<file path="config.mk">
export PLATFORM = ihp-sg13g2
export DESIGN_NAME = serial_tx_scheduler
export DESIGN_NICKNAME = d
export VERILOG_FILES = /design/src/rtl/serial_bridge_pkg.sv /design/src/rtl/rr_arbiter2.sv /design/src/rtl/serial_tx_scheduler.sv
export SDC_FILE = /design/constraint.sdc
export NUM_CORES = 1
export LEC_CHECK = 0
export BUFFER_PORTS_ARGS = -buffer_cell sg13g2_buf_2
export CAP_MARGIN = 20
export CORE_ASPECT_RATIO = 0.5
export CORE_UTILIZATION = 42
export CTS_CLUSTER_DIAMETER = 30
export DETAILED_ROUTE_END_ITERATION = 8
export PLACE_DENSITY = 0.68
export SYNTH_ARGS = -nofsm -noshare
export SYNTH_HDL_FRONTEND = slang
export SYNTH_SLANG_ARGS = --single-unit
</file>
<file path="constraint.sdc">
create_clock -name clk_i -period 2.6 [get_ports clk_i]
set_input_delay 0.52 -clock clk_i [delete_from_list [all_inputs] [get_ports clk_i]]
set_output_delay 0.52 -clock clk_i [all_outputs]
set_load 0.005 [all_outputs]
</file>
<file path="src/rtl/serial_bridge_pkg.sv">
// Shared constants and FSM encodings for the serial transmit path.
// The buffer and the serializer use the same DEPTH/AW values.
package serial_bridge_pkg;

    localparam int          DEPTH        = 32;
    localparam int          AW           = 5;
    localparam logic [7:0]  PAD_BYTE     = 8'hFF;
    localparam logic [15:0] IDLE_TIMEOUT = 16'd1000;

    // The pointer is one bit wider than the address so that DEPTH itself can be held.
    typedef logic [AW:0] ptr_t;
    localparam ptr_t PTR_FULL = DEPTH[AW:0];
    localparam ptr_t PTR_LAST = PTR_FULL - 1'b1;

    typedef logic [2:0] state_t;
    localparam state_t ST_IDLE    = 3'd0;
    localparam state_t ST_FILL    = 3'd1;
    localparam state_t ST_PAD     = 3'd2;
    localparam state_t ST_DRAIN   = 3'd3;
    localparam state_t ST_RELEASE = 3'd4;

endpackage

</file>
<file path="src/rtl/rr_arbiter2.sv">
// Two-requester round-robin arbiter with a registered one-hot grant.
// It also records the owner of each completed frame.
module rr_arbiter2 (
    input  logic       clk_i,
    input  logic       rst_i,
    input  logic [1:0] req_i,
    input  logic       grant_i,
    input  logic       release_i,
    output logic [1:0] gnt_o,
    output logic       owner_o,
    output logic       last_owner_o
);

    logic [1:0] gnt_q, gnt_d;
    logic       prio_q;
    logic       last_q;
    logic       pick;

    // prio_q names the winner of a tie; it starts at 0 so requester 0 wins first.
    always_comb begin
        pick = req_i[1];
        if (req_i == 2'b11) pick = prio_q;
    end

    always_comb begin
        gnt_d = gnt_q;
        if (grant_i && (|req_i)) gnt_d = pick ? 2'b10 : 2'b01;
        else if (release_i)      gnt_d = 2'b00;
    end

    always_ff @(posedge clk_i or posedge rst_i) begin
        if (rst_i) begin
            gnt_q  <= 2'b00;
            prio_q <= 1'b0;
            last_q <= 1'b0;
        end else begin
            gnt_q <= gnt_d;
            if (release_i) begin
                last_q <= gnt_q[1];
                prio_q <= ~gnt_q[1];
            end
        end
    end

    assign gnt_o        = gnt_q;
    assign owner_o      = gnt_q[1];
    assign last_owner_o = last_q;

endmodule

</file>
<file path="src/rtl/serial_tx_scheduler.sv">
// Arbitrates two byte producers into the 32-byte transmit buffer, pads short
// messages, and hands complete frames to the UART serializer.
module serial_tx_scheduler
    import serial_bridge_pkg::*;
(
    input  logic          clk_i,
    input  logic          rst_i,
    input  logic [1:0]    req_i,
    output logic [1:0]    gnt_o,
    input  logic [1:0]    wr_en_i,
    input  logic [7:0]    wr_data0_i,
    input  logic [7:0]    wr_data1_i,
    input  logic [1:0]    done_i,
    output logic          buf_we_o,
    output logic [AW-1:0] buf_waddr_o,
    output logic [7:0]    buf_wdata_o,
    output logic          tx_ready_o,
    input  logic          tx_clear_i,
    input  logic          tx_read_i,
    output logic          busy_o,
    output logic          ovf_o,
    output logic          last_owner_o
);

    state_t          state_q, state_d;
    ptr_t            ptr_q, ptr_d;
    ptr_t            rd_cnt_q, rd_cnt_d;
    logic [15:0]     tmo_q, tmo_d;
    logic            we_q, we_d;
    logic [AW-1:0]   waddr_q, waddr_d;
    logic [7:0]      wdata_q, wdata_d;
    logic            ready_q, ready_d;
    logic            ovf_q, ovf_d;

    logic [1:0] gnt;
    logic       owner;
    logic       arb_grant, arb_release;

    rr_arbiter2 u_arb (
        .clk_i        (clk_i),
        .rst_i        (rst_i),
        .req_i        (req_i),
        .grant_i      (arb_grant),
        .release_i    (arb_release),
        .gnt_o        (gnt),
        .owner_o      (owner),
        .last_owner_o (last_owner_o)
    );

    // Only the granted requester's strobes are seen; the other side is masked out.
    logic       own_wr, own_done, own_req, accept;
    logic [7:0] own_data;
    assign own_wr   = |(wr_en_i & gnt);
    assign own_done = |(done_i & gnt);
    assign own_req  = |(req_i & gnt);
    assign own_data = owner ? wr_data1_i : wr_data0_i;
    assign accept   = (state_q == ST_FILL) && own_wr && (ptr_q != PTR_FULL);

    // NOTE: every always_comb output gets a default first so no path can infer a latch.
    always_comb begin
        state_d     = state_q;
        ptr_d       = ptr_q;
        rd_cnt_d    = rd_cnt_q;
        tmo_d       = tmo_q;
        we_d        = 1'b0;
        waddr_d     = waddr_q;
        wdata_d     = wdata_q;
        ready_d     = 1'b0;
        ovf_d       = 1'b0;
        arb_grant   = 1'b0;
        arb_release = 1'b0;
        case (state_q)
            ST_IDLE: begin
                arb_grant = 1'b1;
                if (|req_i) begin
                    ptr_d    = '0;
                    tmo_d    = '0;
                    rd_cnt_d = '0;
                    state_d  = ST_FILL;
                end
            end
            ST_FILL: begin
                ovf_d = own_wr && (ptr_q == PTR_FULL);
                if (accept) begin
                    we_d    = 1'b1;
                    waddr_d = ptr_q[AW-1:0];
                    wdata_d = own_data;
                    ptr_d   = ptr_q + 1'b1;
                    tmo_d   = '0;
                end else begin
                    tmo_d = tmo_q + 1'b1;
                end
                // A byte strobed with DONE is written by the same edge that closes the message.
                if (own_done || !own_req || (accept && ptr_q == PTR_LAST) ||
                    (!accept && tmo_q == IDLE_TIMEOUT - 16'd1))
                    state_d = (ptr_d < PTR_FULL) ? ST_PAD : ST_DRAIN;
            end
            ST_PAD: begin
                ovf_d   = own_wr;
                we_d    = 1'b1;
                waddr_d = ptr_q[AW-1:0];
                wdata_d = PAD_BYTE;
                ptr_d   = ptr_q + 1'b1;
                if (ptr_q == PTR_LAST) state_d = ST_DRAIN;
            end
            ST_DRAIN: begin
                ovf_d = own_wr;
                if (tx_read_i) rd_cnt_d = rd_cnt_q + 1'b1;
                // CLEAR only counts once READY has actually been presented to the serializer.
                if (ready_q && !tx_clear_i) begin
                    arb_release = 1'b1;
                    state_d     = ST_RELEASE;
                end else begin
                    ready_d = 1'b1;
                end
            end
            ST_RELEASE: state_d = ST_IDLE;
            default:    state_d = ST_IDLE;
        endcase
    end

    // NOTE: sequential state uses non-blocking assignments so all registers update together.
    always_ff @(posedge clk_i or posedge rst_i) begin
        if (rst_i) begin
            state_q  <= ST_IDLE;
            ptr_q    <= '0;
            rd_cnt_q <= '0;
            tmo_q    <= '0;
            we_q     <= 1'b0;
            waddr_q  <= '0;
            wdata_q  <= '0;
            ready_q  <= 1'b0;
            ovf_q    <= 1'b0;
        end else begin
            state_q  <= state_d;
            ptr_q    <= ptr_d;
            rd_cnt_q <= rd_cnt_d;
            tmo_q    <= tmo_d;
            we_q     <= we_d;
            waddr_q  <= waddr_d;
            wdata_q  <= wdata_d;
            ready_q  <= ready_d;
            ovf_q    <= ovf_d;
        end
    end

    // The drain read count is kept for debug probing; no output depends on it.
    logic unused_rd_cnt;
    assign unused_rd_cnt = ^rd_cnt_q;

    assign gnt_o       = gnt;
    assign buf_we_o    = we_q;
    assign buf_waddr_o = waddr_q;
    assign buf_wdata_o = wdata_q;
    assign tx_ready_o  = ready_q;
    assign ovf_o       = ovf_q;
    assign busy_o      = (state_q != ST_IDLE);

endmodule

</file>
# Word-level counts from Yosys, hierarchy flattened
# Cells that the tools add are included.
classes:
  bitwise: 4
  eq_ne: 13
  n_addsub: 2
  n_reduce_logical: 28
  muxes: 30
  magnitude_cmp: 1
op_table:
  columns: ["cell", "count"]
  rows:
  - ["16-bit two-way mux", 2]
  - ["16-bit case mux with 2 select lines", 1]
  - ["6-bit two-way mux", 3]
  - ["6-bit case mux with 3 select lines", 1]
  - ["16-bit by 1-bit adder with 16-bit output, second input constant", 1]
  - ["16-bit by 10-bit equality test with 1-bit output, second input constant", 1]
  - ["8-bit two-way mux", 2]
  - ["8-bit case mux with 2 select lines", 1]
  - ["3-bit two-way mux", 4]
  - ["3-bit case mux with 4 select lines", 1]
  - ["5-bit case mux with 2 select lines", 1]
  - ["2-bit OR reduction", 5]
  - ["1-bit two-way mux", 8]
  - ["2-bit != test, second input constant", 4]
  - ["1-bit logical AND", 7]
  - ["6-bit by 1-bit adder with 6-bit output, second input constant", 1]
  - ["2-bit AND", 3]
  - ["3-bit by 2-bit equality test with 1-bit output, second input constant", 2]
  - ["6-bit by 5-bit equality test with 1-bit output, second input constant", 1]
  - ["6-bit equality test, second input constant", 1]
  - ["6-bit < comparator, second input constant", 1]
  - ["2-bit two-way mux", 3]
  - ["6-bit != test, second input constant", 1]
  - ["2-bit AND reduction", 3]
  - ["12 further kinds", 20]
word_totals:
  input_bits: 26
  reg_bits: 45
  out_inout_bits: 20
  wordCells: 89

# Depth between registers and ports, before layout
# Gate-level depths: netlist of the first run.
logic_depth:
  ltp_word: 10
  mapped_depth: 7

# Modules after synthesis
# From an unflattened synthesis of the first run, not the netlist that was laid out.
hier_totals:
  cells_unflattened: 263
  hier_area_um2: 4481.2
by_module_without_submodules:
  columns: ["mod", "n_inst", "cells_per_inst", "area_per_inst_um2", "seq_area_each_um2"]
  rows:
  - ["serial_tx_scheduler", 1, 244, 4147.5, 2008.5]
  - ["rr_arbiter2", 1, 19, 333.8, 196.0]

# Worst setup path before layout of the first run
# No wires, ideal clock.
synth_path:
  path_type: "input port to flip-flop"
  startpoint: "input port wr_en_i[0]"
  endpoint: "register ptr_q[3]"
  slack_ps: 1269
  required_time_ps: 2478
  setup_ps: 122
  t_arrival_ps: 1210
  cell_stages: 5
  path_cell_list: "a22oi_1 -> a21oi_2 -> a21o_1 -> and3_1 -> mux2_1"
synth_between:
  elab_chain_cells: 7
synth_lines:
  columns: ["item", "line_no", "text"]
  rows:
  - ["from (decl)", "serial_tx_scheduler.sv:10", "input logic [1:0] wr_en_i,"]
  - ["2-bit AND", "serial_tx_scheduler.sv:53", "assign own_wr = |(wr_en_i & gnt);"]
  - ["2-bit OR reduction", "serial_tx_scheduler.sv:53", null]
  - ["1-bit logical AND (2 in series)", "serial_tx_scheduler.sv:57", "assign accept = (state_q == ST_FILL) && own_wr && (ptr_q != PTR_FULL);"]
  - ["6-bit two-way mux", "serial_tx_scheduler.sv:84", "if (accept) begin"]
  - ["6-bit two-way mux", "serial_tx_scheduler.sv:72", "case (state_q)"]
  - ["6-bit case mux with 3 select lines", "serial_tx_scheduler.sv:72", null]
  - ["to (signal assigned)", "serial_tx_scheduler.sv:136", "ptr_q <= ptr_d;"]
  - ["to (decl)", "serial_tx_scheduler.sv:26", "ptr_t ptr_q, ptr_d;"]
# No other way between the ends. The select of a mux whose other input is x is not followed.
# A chain may end at the register's enable or synchronous reset.

# Worst setup path in the final report of the first run
layout_path:
  startpoint: "input port wr_en_i[0]"
  endpoint: "register tmo_q[2]"
layout_between:
  elab_chain_cells: 6
layout_lines:
  columns: ["item", "line_no", "text"]
  rows:
  - ["2-bit AND", "serial_tx_scheduler.sv:53", null]
  - ["2-bit OR reduction", "serial_tx_scheduler.sv:53", null]
  - ["1-bit logical AND (2 in series)", "serial_tx_scheduler.sv:57", null]
  - ["16-bit two-way mux", "serial_tx_scheduler.sv:84", null]
  - ["16-bit case mux with 2 select lines", "serial_tx_scheduler.sv:72", null]
  - ["to (signal assigned)", "serial_tx_scheduler.sv:138", "tmo_q <= tmo_d;"]
  - ["to (decl)", "serial_tx_scheduler.sv:28", "logic [15:0] tmo_q, tmo_d;"]
# No other way between the ends.

==> impl_metrics.tcl, run 1 <==
set metrics [dict create \
    criticalPathCategory "input pin to flip-flop" \
    ir_drop_uv 6646 \
    yosysSeqAreaShare_pct 51.40 \
    area_growth_pct 15.57 \
    coreArea_um2 9700 \
    final_area_um2 4957 \
    gp_congestion 0.4355 \
    wl_metal4_um 43 \
    pre_cts_ws_ns 0.9380 \
    post-cts-setup-buffers 0 \
    p_per_area_nw_per_um2 484.1 \
    synth_area_um2 4289 \
    drive_gt1_share_pct 18.85 \
    final_cells 313 \
    top_layer_used "Metal4" \
    portBuffers 44 \
    fin_crit_sh_pct 58.11 \
    overflow 0 \
    cp.arrival_ns 1.55 \
    maxSlewViolCount 0 \
    setup_tns_ns 0 \
    clkTransAtPathRegs_ns 0.03 \
    synth_top_cell_by_area "dfrbpq_1" \
    clockBufferDepth 2 \
    grt_max_degree 9 \
    grt_antenna_before_repair 0 \
    tap_cells 0 \
    vias 1965 \
    cts_max_level 3 \
    die_w_um 177.9 \
    cts_tree "built" \
    first_pass_iters 4 \
    cts_hold_buffers 0 \
    status "finished clean" \
    crit_path_start_kind "input pin" \
    drtIter0Drc 118 \
    r2r_slack_ns 1.22 \
    cpMaxStageDelayCell "a22oi_1" \
    timing.rr.end "tmo_q[2]" \
    nets 338 \
    syn_area_per_cell_um2 17.16 \
    cp.required_ns 2.64 \
    final_core_util_pct 51.10 \
    placed_area_um2 4728 \
    leakage_nw 320.9 \
    timing.rr.start "u_arb.gnt_o[1]" \
    synth_area_leaders "dfrbpq_1 (51%), mux2_1 (7.6%), nand2_1 (5.9%)" \
    rsz0062_at_grt "false" \
    drc 0 \
    path_cells "buf_2 -> a22oi_1 -> a21oi_2 -> buf_1 -> nor2_2 -> buf_1 -> nand4_1 -> o21ai_1" \
    clkSinkCount 45 \
    numCtsBuffers 9 \
    clkLatencyLatePin_ns 0.17 \
    syn-instance-count 250 \
    root_buffer "buf_8" \
    crit_start "wr_en_i[0]" \
    io_pins 46 \
    wl_per_cell_um 23.56 \
    yosys_warnings 1 \
    die_y_um 106.5 \
    cpPeakStageDelay_ns 0.20 \
    skew_ns 0.002272 \
    critPathCaptureType "flip-flop" \
    vias_per_cell 6.278 \
    synth_commonest_cells "dfrbpq_1 (45), nand2_1 (35), mux2_1 (18)" \
    place_hpwl_mm 5.651 \
    relSlewSlack_pct 87.85 \
    synth_flop_cell "dfrbpq_1" \
    grt_pass1_vias 2022 \
    synth.distinct_cells 30 \
    ys_ff_latch 45 \
    yosysMostFrequentCell "dfrbpq_1" \
    hold_viol_final 0 \
    drv_cap 0 \
    n_antenna_cell 0 \
    die_area_um2 18940 \
    ant_nets 0 \
    grt_usage_pct 5.593 \
    cpMostUsedCell "buf_1" \
    min_path_type "flip-flop to flip-flop" \
    wl_mm 7.374 \
    setup_viol_count_final 0 \
    drv_fanout 0 \
    worst_slew_pin_slew_ns 0.3047 \
    worst_slack_ns 1.089 \
    cp_max_fo 8 \
    ff2ff_path_depth 7 \
    yosysTopAreaCellShare_pct 51.40 \
    drt-metal2-wl_mm 4.168 \
    initial_utilization_pct 44.22 \
    core.rowCount 18 \
    post_cts_resized 0 \
    dp_cells 301 \
    syn_nets 276 \
    fmax_ghz 0.6619 \
    endpoint "tmo_q[2]" \
    period_needed_ns 1.511 \
    route.metal3.wl_mm 3.163 \
    grt_pass1_wl_mm 12.16 \
]
## worst max-delay path: cells and delay by family
family / cells / cell delay [ns]
AOI/OAI and AO/OA: 3 / 0.36
and+or+nand+nor: 2 / 0.27
buffers and inverters: 3 / 0.40
## placed cells by master (no fill, tap or decap)
| cell | n |
|---|---|
| a21o_1 | 7 |
| a21oi_1 | 15 |
| a21oi_2 | 1 |
| a221oi_1 | 1 |
| a22oi_1 | 3 |
| and2_1 | 7 |
| and3_1 | 4 |
| and4_1 | 3 |
| buf_1 | 15 |
| buf_2 | 44 |
| buf_8 | 9 |
| dfrbpq_1 | 45 |
| inv_1 | 13 |
| mux2_1 | 18 |
| nand2_1 | 35 |
| nand2b_1 | 8 |
| nand3_1 | 15 |
| nand3b_1 | 4 |
| nand4_1 | 10 |
| nor2_1 | 13 |
| nor2_2 | 1 |
| nor2b_1 | 3 |
| nor2b_2 | 1 |
| nor3_1 | 9 |
| nor3_2 | 2 |
| nor4_1 | 3 |
| nor4_2 | 1 |
| o21ai_1 | 14 |
| or3_1 | 2 |
| xnor2_1 | 1 |
| xor2_1 | 6 |
## area by class of cell
cell class	instances	area, µm²
clock inverters	3	16.33
inverters	10	54.43
flip-flops and latches	45	2205
fillers	555	4743
clock buffers	9	212.3
multi-input cells	187	1961
repair buffers	59	508.0
## sequential cells by signal (all words and copies together), names as in the netlist
register,count
tx_ready_o,1
u_arb.gnt_o,2
buf_we_o,1
tmo_q,16
u_arb.prio_q,1
buf_waddr_o,5
buf_wdata_o,8
ovf_o,1
ptr_q,6
u_arb.last_owner_o,1
state_q,3
## worst min-delay path by stage
stage / cells past startpoint / end / from
floorplan: 2 / u_arb.prio_q / u_arb.prio_q
global placement: 2 / u_arb.prio_q / u_arb.prio_q
detailed placement: 2 / u_arb.prio_q / u_arb.prio_q
CTS: 2 / u_arb.prio_q / u_arb.prio_q
global route: 2 / u_arb.prio_q / u_arb.prio_q
finish: 2 / u_arb.prio_q / u_arb.prio_q
## kinds of logic (layout without fill, tap and decap cells)
kind of cell / after synthesis / count (layout) / synth area share, %
muxes: 18 / 18 / 7.614
buffers and inverters: 18 / 81 / 2.877
xor gates and xnor gates: 7 / 7 / 2.369
and+or+nand+nor: 121 / 121 / 26.10
AOI/OAI and AO/OA: 41 / 41 / 9.642
DFF: 45 / 45 / 51.40
## through the flow
step           power (mW)  hold WS, ns
3_5_place_dp        1.984       0.2808
6_report            2.400       0.2911
3_3_place_gp        1.962       0.2766
2_1_floorplan       1.762       0.2632
5_1_grt             2.535       0.3146
4_1_cts             2.419       0.2906
## metal layers
layer	up-vias	global-route usage, %
Metal1	1046	-
Metal2	909	14.64
Metal3	10	8.526
Metal4	0	0
Metal5	-	0
## power by group
group / internal, mW / switching, mW
Combinational: 0.324 / 0.364
Sequential: 1.18 / 0.0979
Clock: 0.258 / 0.173
No activity file was read; power rests on OpenSTA's default activity.
==> inputs of run 2 (changes only) <==
--- a/config.mk
+++ b/config.mk
@@ -5,13 +5,14 @@
 export SDC_FILE = /design/constraint.sdc
 export NUM_CORES = 1
 export LEC_CHECK = 0
+export ABC_AREA = 1
 export BUFFER_PORTS_ARGS = -buffer_cell sg13g2_buf_2
 export CAP_MARGIN = 20
 export CORE_ASPECT_RATIO = 0.5
 export CORE_UTILIZATION = 42
 export CTS_CLUSTER_DIAMETER = 30
 export DETAILED_ROUTE_END_ITERATION = 8
-export PLACE_DENSITY = 0.68
+export PLACE_DENSITY = 0.7
 export SYNTH_ARGS = -nofsm -noshare
 export SYNTH_HDL_FRONTEND = slang
 export SYNTH_SLANG_ARGS = --single-unit
==> constraint.sdc (replaced) <==
create_clock -name clk_i -period 1.2 [get_ports clk_i]
set_input_delay 0.24 -clock clk_i [delete_from_list [all_inputs] [get_ports clk_i]]
set_output_delay 0.24 -clock clk_i [all_outputs]
set_load 0.005 [all_outputs]
==> run 2 against run 1 <==
Net effect: total power up 130%; register-to-register slack worse by 1.1 ns; via count up 9.2%; die area up 1.0%; critical endpoint is now buf_waddr_o[1].
==> impl_metrics.tcl, run 2 <==
set metrics [dict create \
    first_pass_iters 4 \
    clkLatencyLatePin_ns 0.17 \
    drtIter0Drc 97 \
    regMostFlops "tmo_q" \
    leakage_nw 310.7 \
    core.rowCount 18 \
    drc 0 \
    p_per_area_nw_per_um2 1049 \
    worst_slew_pin_slew_ns 0.2320 \
    overflow 0 \
    synth_area_leaders "dfrbpq_1 (51%), a21oi_1 (7.3%), nand2_1 (7.2%)" \
    clkSinkCount 45 \
    portBuffers 44 \
    min-delay-start "wr_data0_i[4]" \
    relSlewSlack_pct 90.75 \
    yosysSeqAreaShare_pct 50.69 \
    vias 2145 \
    initial_utilization_pct 44.54 \
    die_area_um2 19140 \
    final_core_util_pct 53.55 \
    synth_area_um2 4349 \
    yosysMostFrequentCell "dfrbpq_1" \
    root_buffer "buf_8" \
    min_path_type "input pin to flip-flop" \
    cts_tree "built" \
    nets 403 \
    cts_max_level 3 \
    fin_crit_sh_pct 93.05 \
    io_pins 46 \
    synth_flop_cell "dfrbpq_1" \
    grt_pass1_wl_mm 13.34 \
    setup_viol_count_final 0 \
    n_antenna_cell 0 \
    numCtsBuffers 9 \
    hold_viol_final 0 \
    ys_ff_latch 45 \
    gp_congestion 0.5710 \
    wl_per_cell_um 21.24 \
    drv_fanout 0 \
    die_y_um 107.0 \
    maxSlewViolCount 0 \
    r2r_slack_ns 0.08 \
    synth-xor-area-share_pct 0.6675 \
    dp_cells 357 \
    status "finished clean" \
    crit_path_start_kind "flip-flop" \
    synth_compound_area_share_pct 13.48 \
    timing.rr.end "buf_waddr_o[1]" \
    cp.arrival_ns 1.16 \
    final_cell_mix "buf_2 (50), dfrbpq_1 (42), nand2_1 (41), nor2_1 (41), a21oi_1 (35)" \
    grt_pass1_vias 2279 \
    layout_commonest_cell "buf_2" \
    critPathCaptureType "flip-flop" \
    ff2ff_path_depth 8 \
    synth_comb_area_leader "simple AND/OR/NAND/NOR gates" \
    whs_path_depth 3 \
    clkTransAtPathRegs_ns 0.03 \
    ant_nets 0 \
    synth_top_cell_by_area "dfrbpq_1" \
    syn_nets 319 \
    syn-instance-count 293 \
    timing.rr.start "state_q[2]" \
    tap_cells 0 \
    grt_usage_pct 6.087 \
    vias_per_cell 5.675 \
    cp_max_fo 7 \
    grt_antenna_before_repair 0 \
    place_hpwl_mm 6.217 \
    synth.area.mux_share_pct 0.8344 \
    synth-simple-area-share_pct 27.41 \
    fmax_ghz 0.8956 \
    yosys_warnings 1 \
    skew_ns 0.003122 \
    ir_drop_uv 14330 \
    area_growth_pct 20.23 \
    syn_area_per_cell_um2 14.84 \
    coreArea_um2 9765 \
    criticalPathCategory "flip-flop to flip-flop" \
    period_needed_ns 1.117 \
    clockBufferDepth 2 \
    synth_commonest_cells "dfrbpq_1 (45), nand2_1 (43), nor2_1 (42)" \
    yosysTopAreaCellShare_pct 50.69 \
    die_w_um 178.9 \
    drv_cap 0 \
    whs_endpoint "buf_wdata_o[4]" \
    cts_hold_buffers 0 \
    grt_max_degree 9 \
    largest_reg_flops 16 \
    wl_mm 8.030 \
    final_cells 378 \
    drive_gt1_share_pct 25.13 \
    cp.required_ns 1.24 \
    synth.distinct_cells 28 \
]
==> run 2: cell count changes in the layout (fill, tap and decap cells not counted), sizes merged, moves of 4 or more <==
cell	previous run	this run
nor2	14	47
inv	13	41
a21oi	16	36
buf	68	88
mux2	18	2
nand2	35	50
nand4	10	1
and2	7	1
xor2	6	0
nand2b	8	3
nor3	11	16
and3	4	0
==> run 2: where the power goes <==
group	internal [mW]	total, mW	switching, mW
registers	2.62	2.80	0.178
logic	0.733	1.75	1.01
clock network	0.558	0.936	0.378
total	3.92	5.48	1.57
==> run 2: timing repair <==
| item | CTS | global route |
|---|---|---|
| pin swaps | 0 | 5 |
| setup endpoints to repair | 2 | 25 |
| setup buffers | 0 | 9 |
| gates resized for setup | 1 | 8 |
==> run 2: final cells by class <==
type	instances	area, µm²
timing repair buffer	79	687.7
multi-input combinational	204	1854
clock inverter	3	16.33
clock buffer	9	212.3
fill	560	4536
sequential	45	2210
inverter	38	248.6
==> run 2: worst max-delay path by stage <==
stage	slack, ns	to	from
CTS	0.01	buf_waddr_o[3]	state_q[2]
global route	-0.01	tmo_q[3]	ptr_q[5]
detailed placement	-0.01	buf_wdata_o[2]	state_q[2]
floorplan	0.17	tmo_q[9]	state_q[1]
finish	0.08	buf_waddr_o[1]	state_q[2]
global placement	0.08	buf_waddr_o[4]	state_q[2]
==> run 2: kinds of logic (layout without fill, tap and decap cells) <==
group,count (synthesis),in the layout
mux,2,2
xor+xnor,2,2
flops,45,45
compound gates,60,60
buf+inv,44,129
simple gates,140,140
==> run 2: critical path, cell delays in order (launching register included) <==
cell and delay, ns:
dfrbpq_2 0.22, inv_8 0.03, nand2_1 0.10, nor2_2 0.13
inv_1 0.11, nand2_2 0.10, buf_1 0.15, nor2_1 0.05
a21oi_1 0.08
==> run 2: routing by layer <==
| metal | GRT usage, % | wire (µm) | vias to the layer above |
|---|---|---|---|
| Metal4 | 0 | 98 | 0 |
| Metal2 | 14.89 | 4240 | 950 |
| Metal5 | 0 | 0 | - |
| Metal3 | 10.06 | 3691 | 36 |
| Metal1 | - | - | 1159 |
==> run 2: per-stage QoR <==
stage	setup slack [ns]	setup TNS (ns)	hold slack (ns)	total power, mW	cell area [µm²]
finish	0.08338	0	0.2800	5.484	5229
global route	-0.01410	-0.01866	0.2753	5.845	5229
CTS	0.01016	0	0.2751	5.474	5144
detailed placement	-0.01264	-0.02492	0.2869	4.516	4913
global placement	0.08332	0	0.2728	4.445	4913
floorplan	0.1729	0	0.2646	3.859	4351
==> inputs of run 3 (changes only) <==
==> constraint.sdc (replaced) <==
create_clock -name clk_i -period 1 [get_ports clk_i]
set_input_delay 0.1 -clock clk_i [delete_from_list [all_inputs] [get_ports clk_i]]
set_output_delay 0.1 -clock clk_i [all_outputs]
set_load 0.005 [all_outputs]
==> run 3 against run 2 <==
Net effect: the flow now finishes with violations (setup timing); via count grew 16%; non-clock buffer count grew 67; cell area grew 20%; total power up 44%; critical path type unchanged; largest cell class unchanged; largest power group unchanged.
==> impl_metrics.tcl, run 3 (synthesized netlist as in run 2, its figures left out) <==
set metrics [dict create \
    largest_reg_flops 16 \
    fillers 486 \
    clkLatencyLatePin_ns 0.17 \
    portBuffers 44 \
    placed_area_um2 5284 \
    r2r_slack_ns -0.1 \
    setup_viol_count_final 25 \
    status "complete, but fails checks" \
    grt_max_degree 9 \
    cpMostUsedCell "nand2_1" \
    drc 0 \
    n_antenna_cell 0 \
    core.rowCount 18 \
    rsz0062_at_grt "true" \
    cp.required_ns 1.06 \
    die_y_um 107.0 \
    min-delay-start "wr_data0_i[2]" \
    setup_tns_ns -1.057 \
    grt_pass1_wl_mm 14.62 \
    place_hpwl_mm 6.473 \
    hold_ws_ns 0.1427 \
    clockBufferDepth 2 \
    io_pins 46 \
    gp_congestion 0.5848 \
    die_w_um 178.9 \
    wl_per_cell_um 22.07 \
    whs_endpoint "buf_wdata_o[2]" \
    vias_per_cell 5.519 \
    die_area_um2 19140 \
    finalPower_mw 7.913 \
    cts_tree "built" \
    path_buf_inv 0 \
    drv_cap 0 \
    cp.arrival_ns 1.15 \
    grt_usage_pct 6.747 \
    maxSlewViolCount 0 \
    layout_commonest_cell "buf_1" \
    first_pass_iters 4 \
    ir_drop_uv 16140 \
    final_area_um2 6294 \
    drive_gt1_share_pct 43.65 \
    vias 2478 \
    ant_nets 0 \
    cpMaxStageDelayCell "dfrbpq_2" \
    critPathTopFamily "simple AND/OR/NAND/NOR gates" \
    numCtsBuffers 9 \
    leakage_nw 264.0 \
    crit_path_start_kind "flip-flop" \
    ff2ff_path_depth 7 \
    clkSinkCount 45 \
    path_cells "nand2_1 -> nor2_2 -> nand3_1 -> a21oi_1 -> nor2b_1 -> nand2_1 -> nand2_1" \
    coreArea_um2 9765 \
    period_needed_ns 1.098 \
    area_growth_pct 44.72 \
    min_path_type "input pin to flip-flop" \
    final_cell_mix "buf_1 (74), buf_2 (64), dfrbpq_1 (31)" \
    grt_antenna_before_repair 0 \
    timing.rr.start "ptr_q[3]" \
    wl_mm 9.911 \
    clkTransAtPathRegs_ns 0.03 \
    relSlewSlack_pct 90.84 \
    grt_pass1_vias 2453 \
    violations "setup timing" \
    cpPeakStageDelay_ns 0.21 \
    worst_slew_pin_slew_ns 0.2298 \
    cts_max_level 3 \
    skew_ns 0.005056 \
    regMostFlops "tmo_q" \
    tap_cells 0 \
    initial_utilization_pct 44.54 \
    drv_fanout 0 \
    fin_crit_sh_pct 109.8 \
    nets 470 \
    worst_slack_ns -0.09762 \
    drtIter0Drc 103 \
    criticalPathCategory "flip-flop to flip-flop" \
    p_per_area_nw_per_um2 1257 \
    cp_max_fo 4 \
    timing.rr.end "state_q[1]" \
    root_buffer "buf_8" \
    hold_viol_final 0 \
    critPathCaptureType "flip-flop" \
    fmax_ghz 0.9111 \
    whs_path_depth 3 \
    overflow 0 \
]
-- run 3: layout make-up --
type | instances | area (µm²) | share of cell area [%]
multi-input cells | 204 | 2132 | 33.87
inverters | 38 | 268.5 | 4.266
clock buffers | 13 | 241.3 | 3.834
flip-flops and latches | 45 | 2230 | 35.43
repair buffers | 146 | 1406 | 22.34
clock inverters | 3 | 16.33 | 0.2594
-- run 3: per-stage QoR --
| step | instances | setup slack, ns | util, % |
|---|---|---|---|
| after floorplan | 293 | 0.005077 | - |
| after global placement | 398 | -0.01572 | 54.11 |
| after detailed placement | 398 | -0.05970 | 54.11 |
| after CTS | 437 | -0.03130 | 59.59 |
| after global routing | 449 | -0.1556 | 64.46 |
| final | 449 | -0.09762 | 64.46 |
-- run 3: layer usage --
layer | track usage [%] | routed length, µm | vias to the layer above
Metal2 | 16.58 | 5341 | 1092
Metal5 | 0 | 27 | -
Metal1 | - | - | 1295
Metal4 | 0.5405 | 580 | 2
Metal3 | 10.68 | 3960 | 89
-- run 3: worst max path at each step --
stage	cells past startpoint	start	slack [ns]	endpoint
2_1_floorplan	7	tmo_q[0]	0.005	tmo_q[9]
3_3_place_gp	8	ptr_q[0]	-0.02	tmo_q[8]
3_5_place_dp	7	ptr_q[0]	-0.06	state_q[1]
4_1_cts	10	state_q[0]	-0.03	buf_wdata_o[4]
5_1_grt	7	ptr_q[3]	-0.16	state_q[1]
6_report	7	ptr_q[3]	-0.1	state_q[1]
-- run 3: power by group --
group | switching, mW | internal (mW)
sequential | 0.233 | 3.17
combinational | 1.65 | 1.68
clock | 0.471 | 0.715
-- run 3: worst register-to-register path, stage delays in order (launching register included) --
cell and delay, ns:
dfrbpq_2 0.21, nand2_1 0.07, nor2_2 0.10, nand3_1 0.17, a21oi_1 0.15, nor2b_1 0.16, nand2_1 0.09, nand2_1 0.04
-- run 3: repair_timing --
item	CTS	global route
pin swaps	9	41
gates resized for setup	24	87
endpoints found under the hold margin	0	0
cloned	0	0
hold buffers	0	0
setup buffers	23	21
setup endpoints to repair	30	43
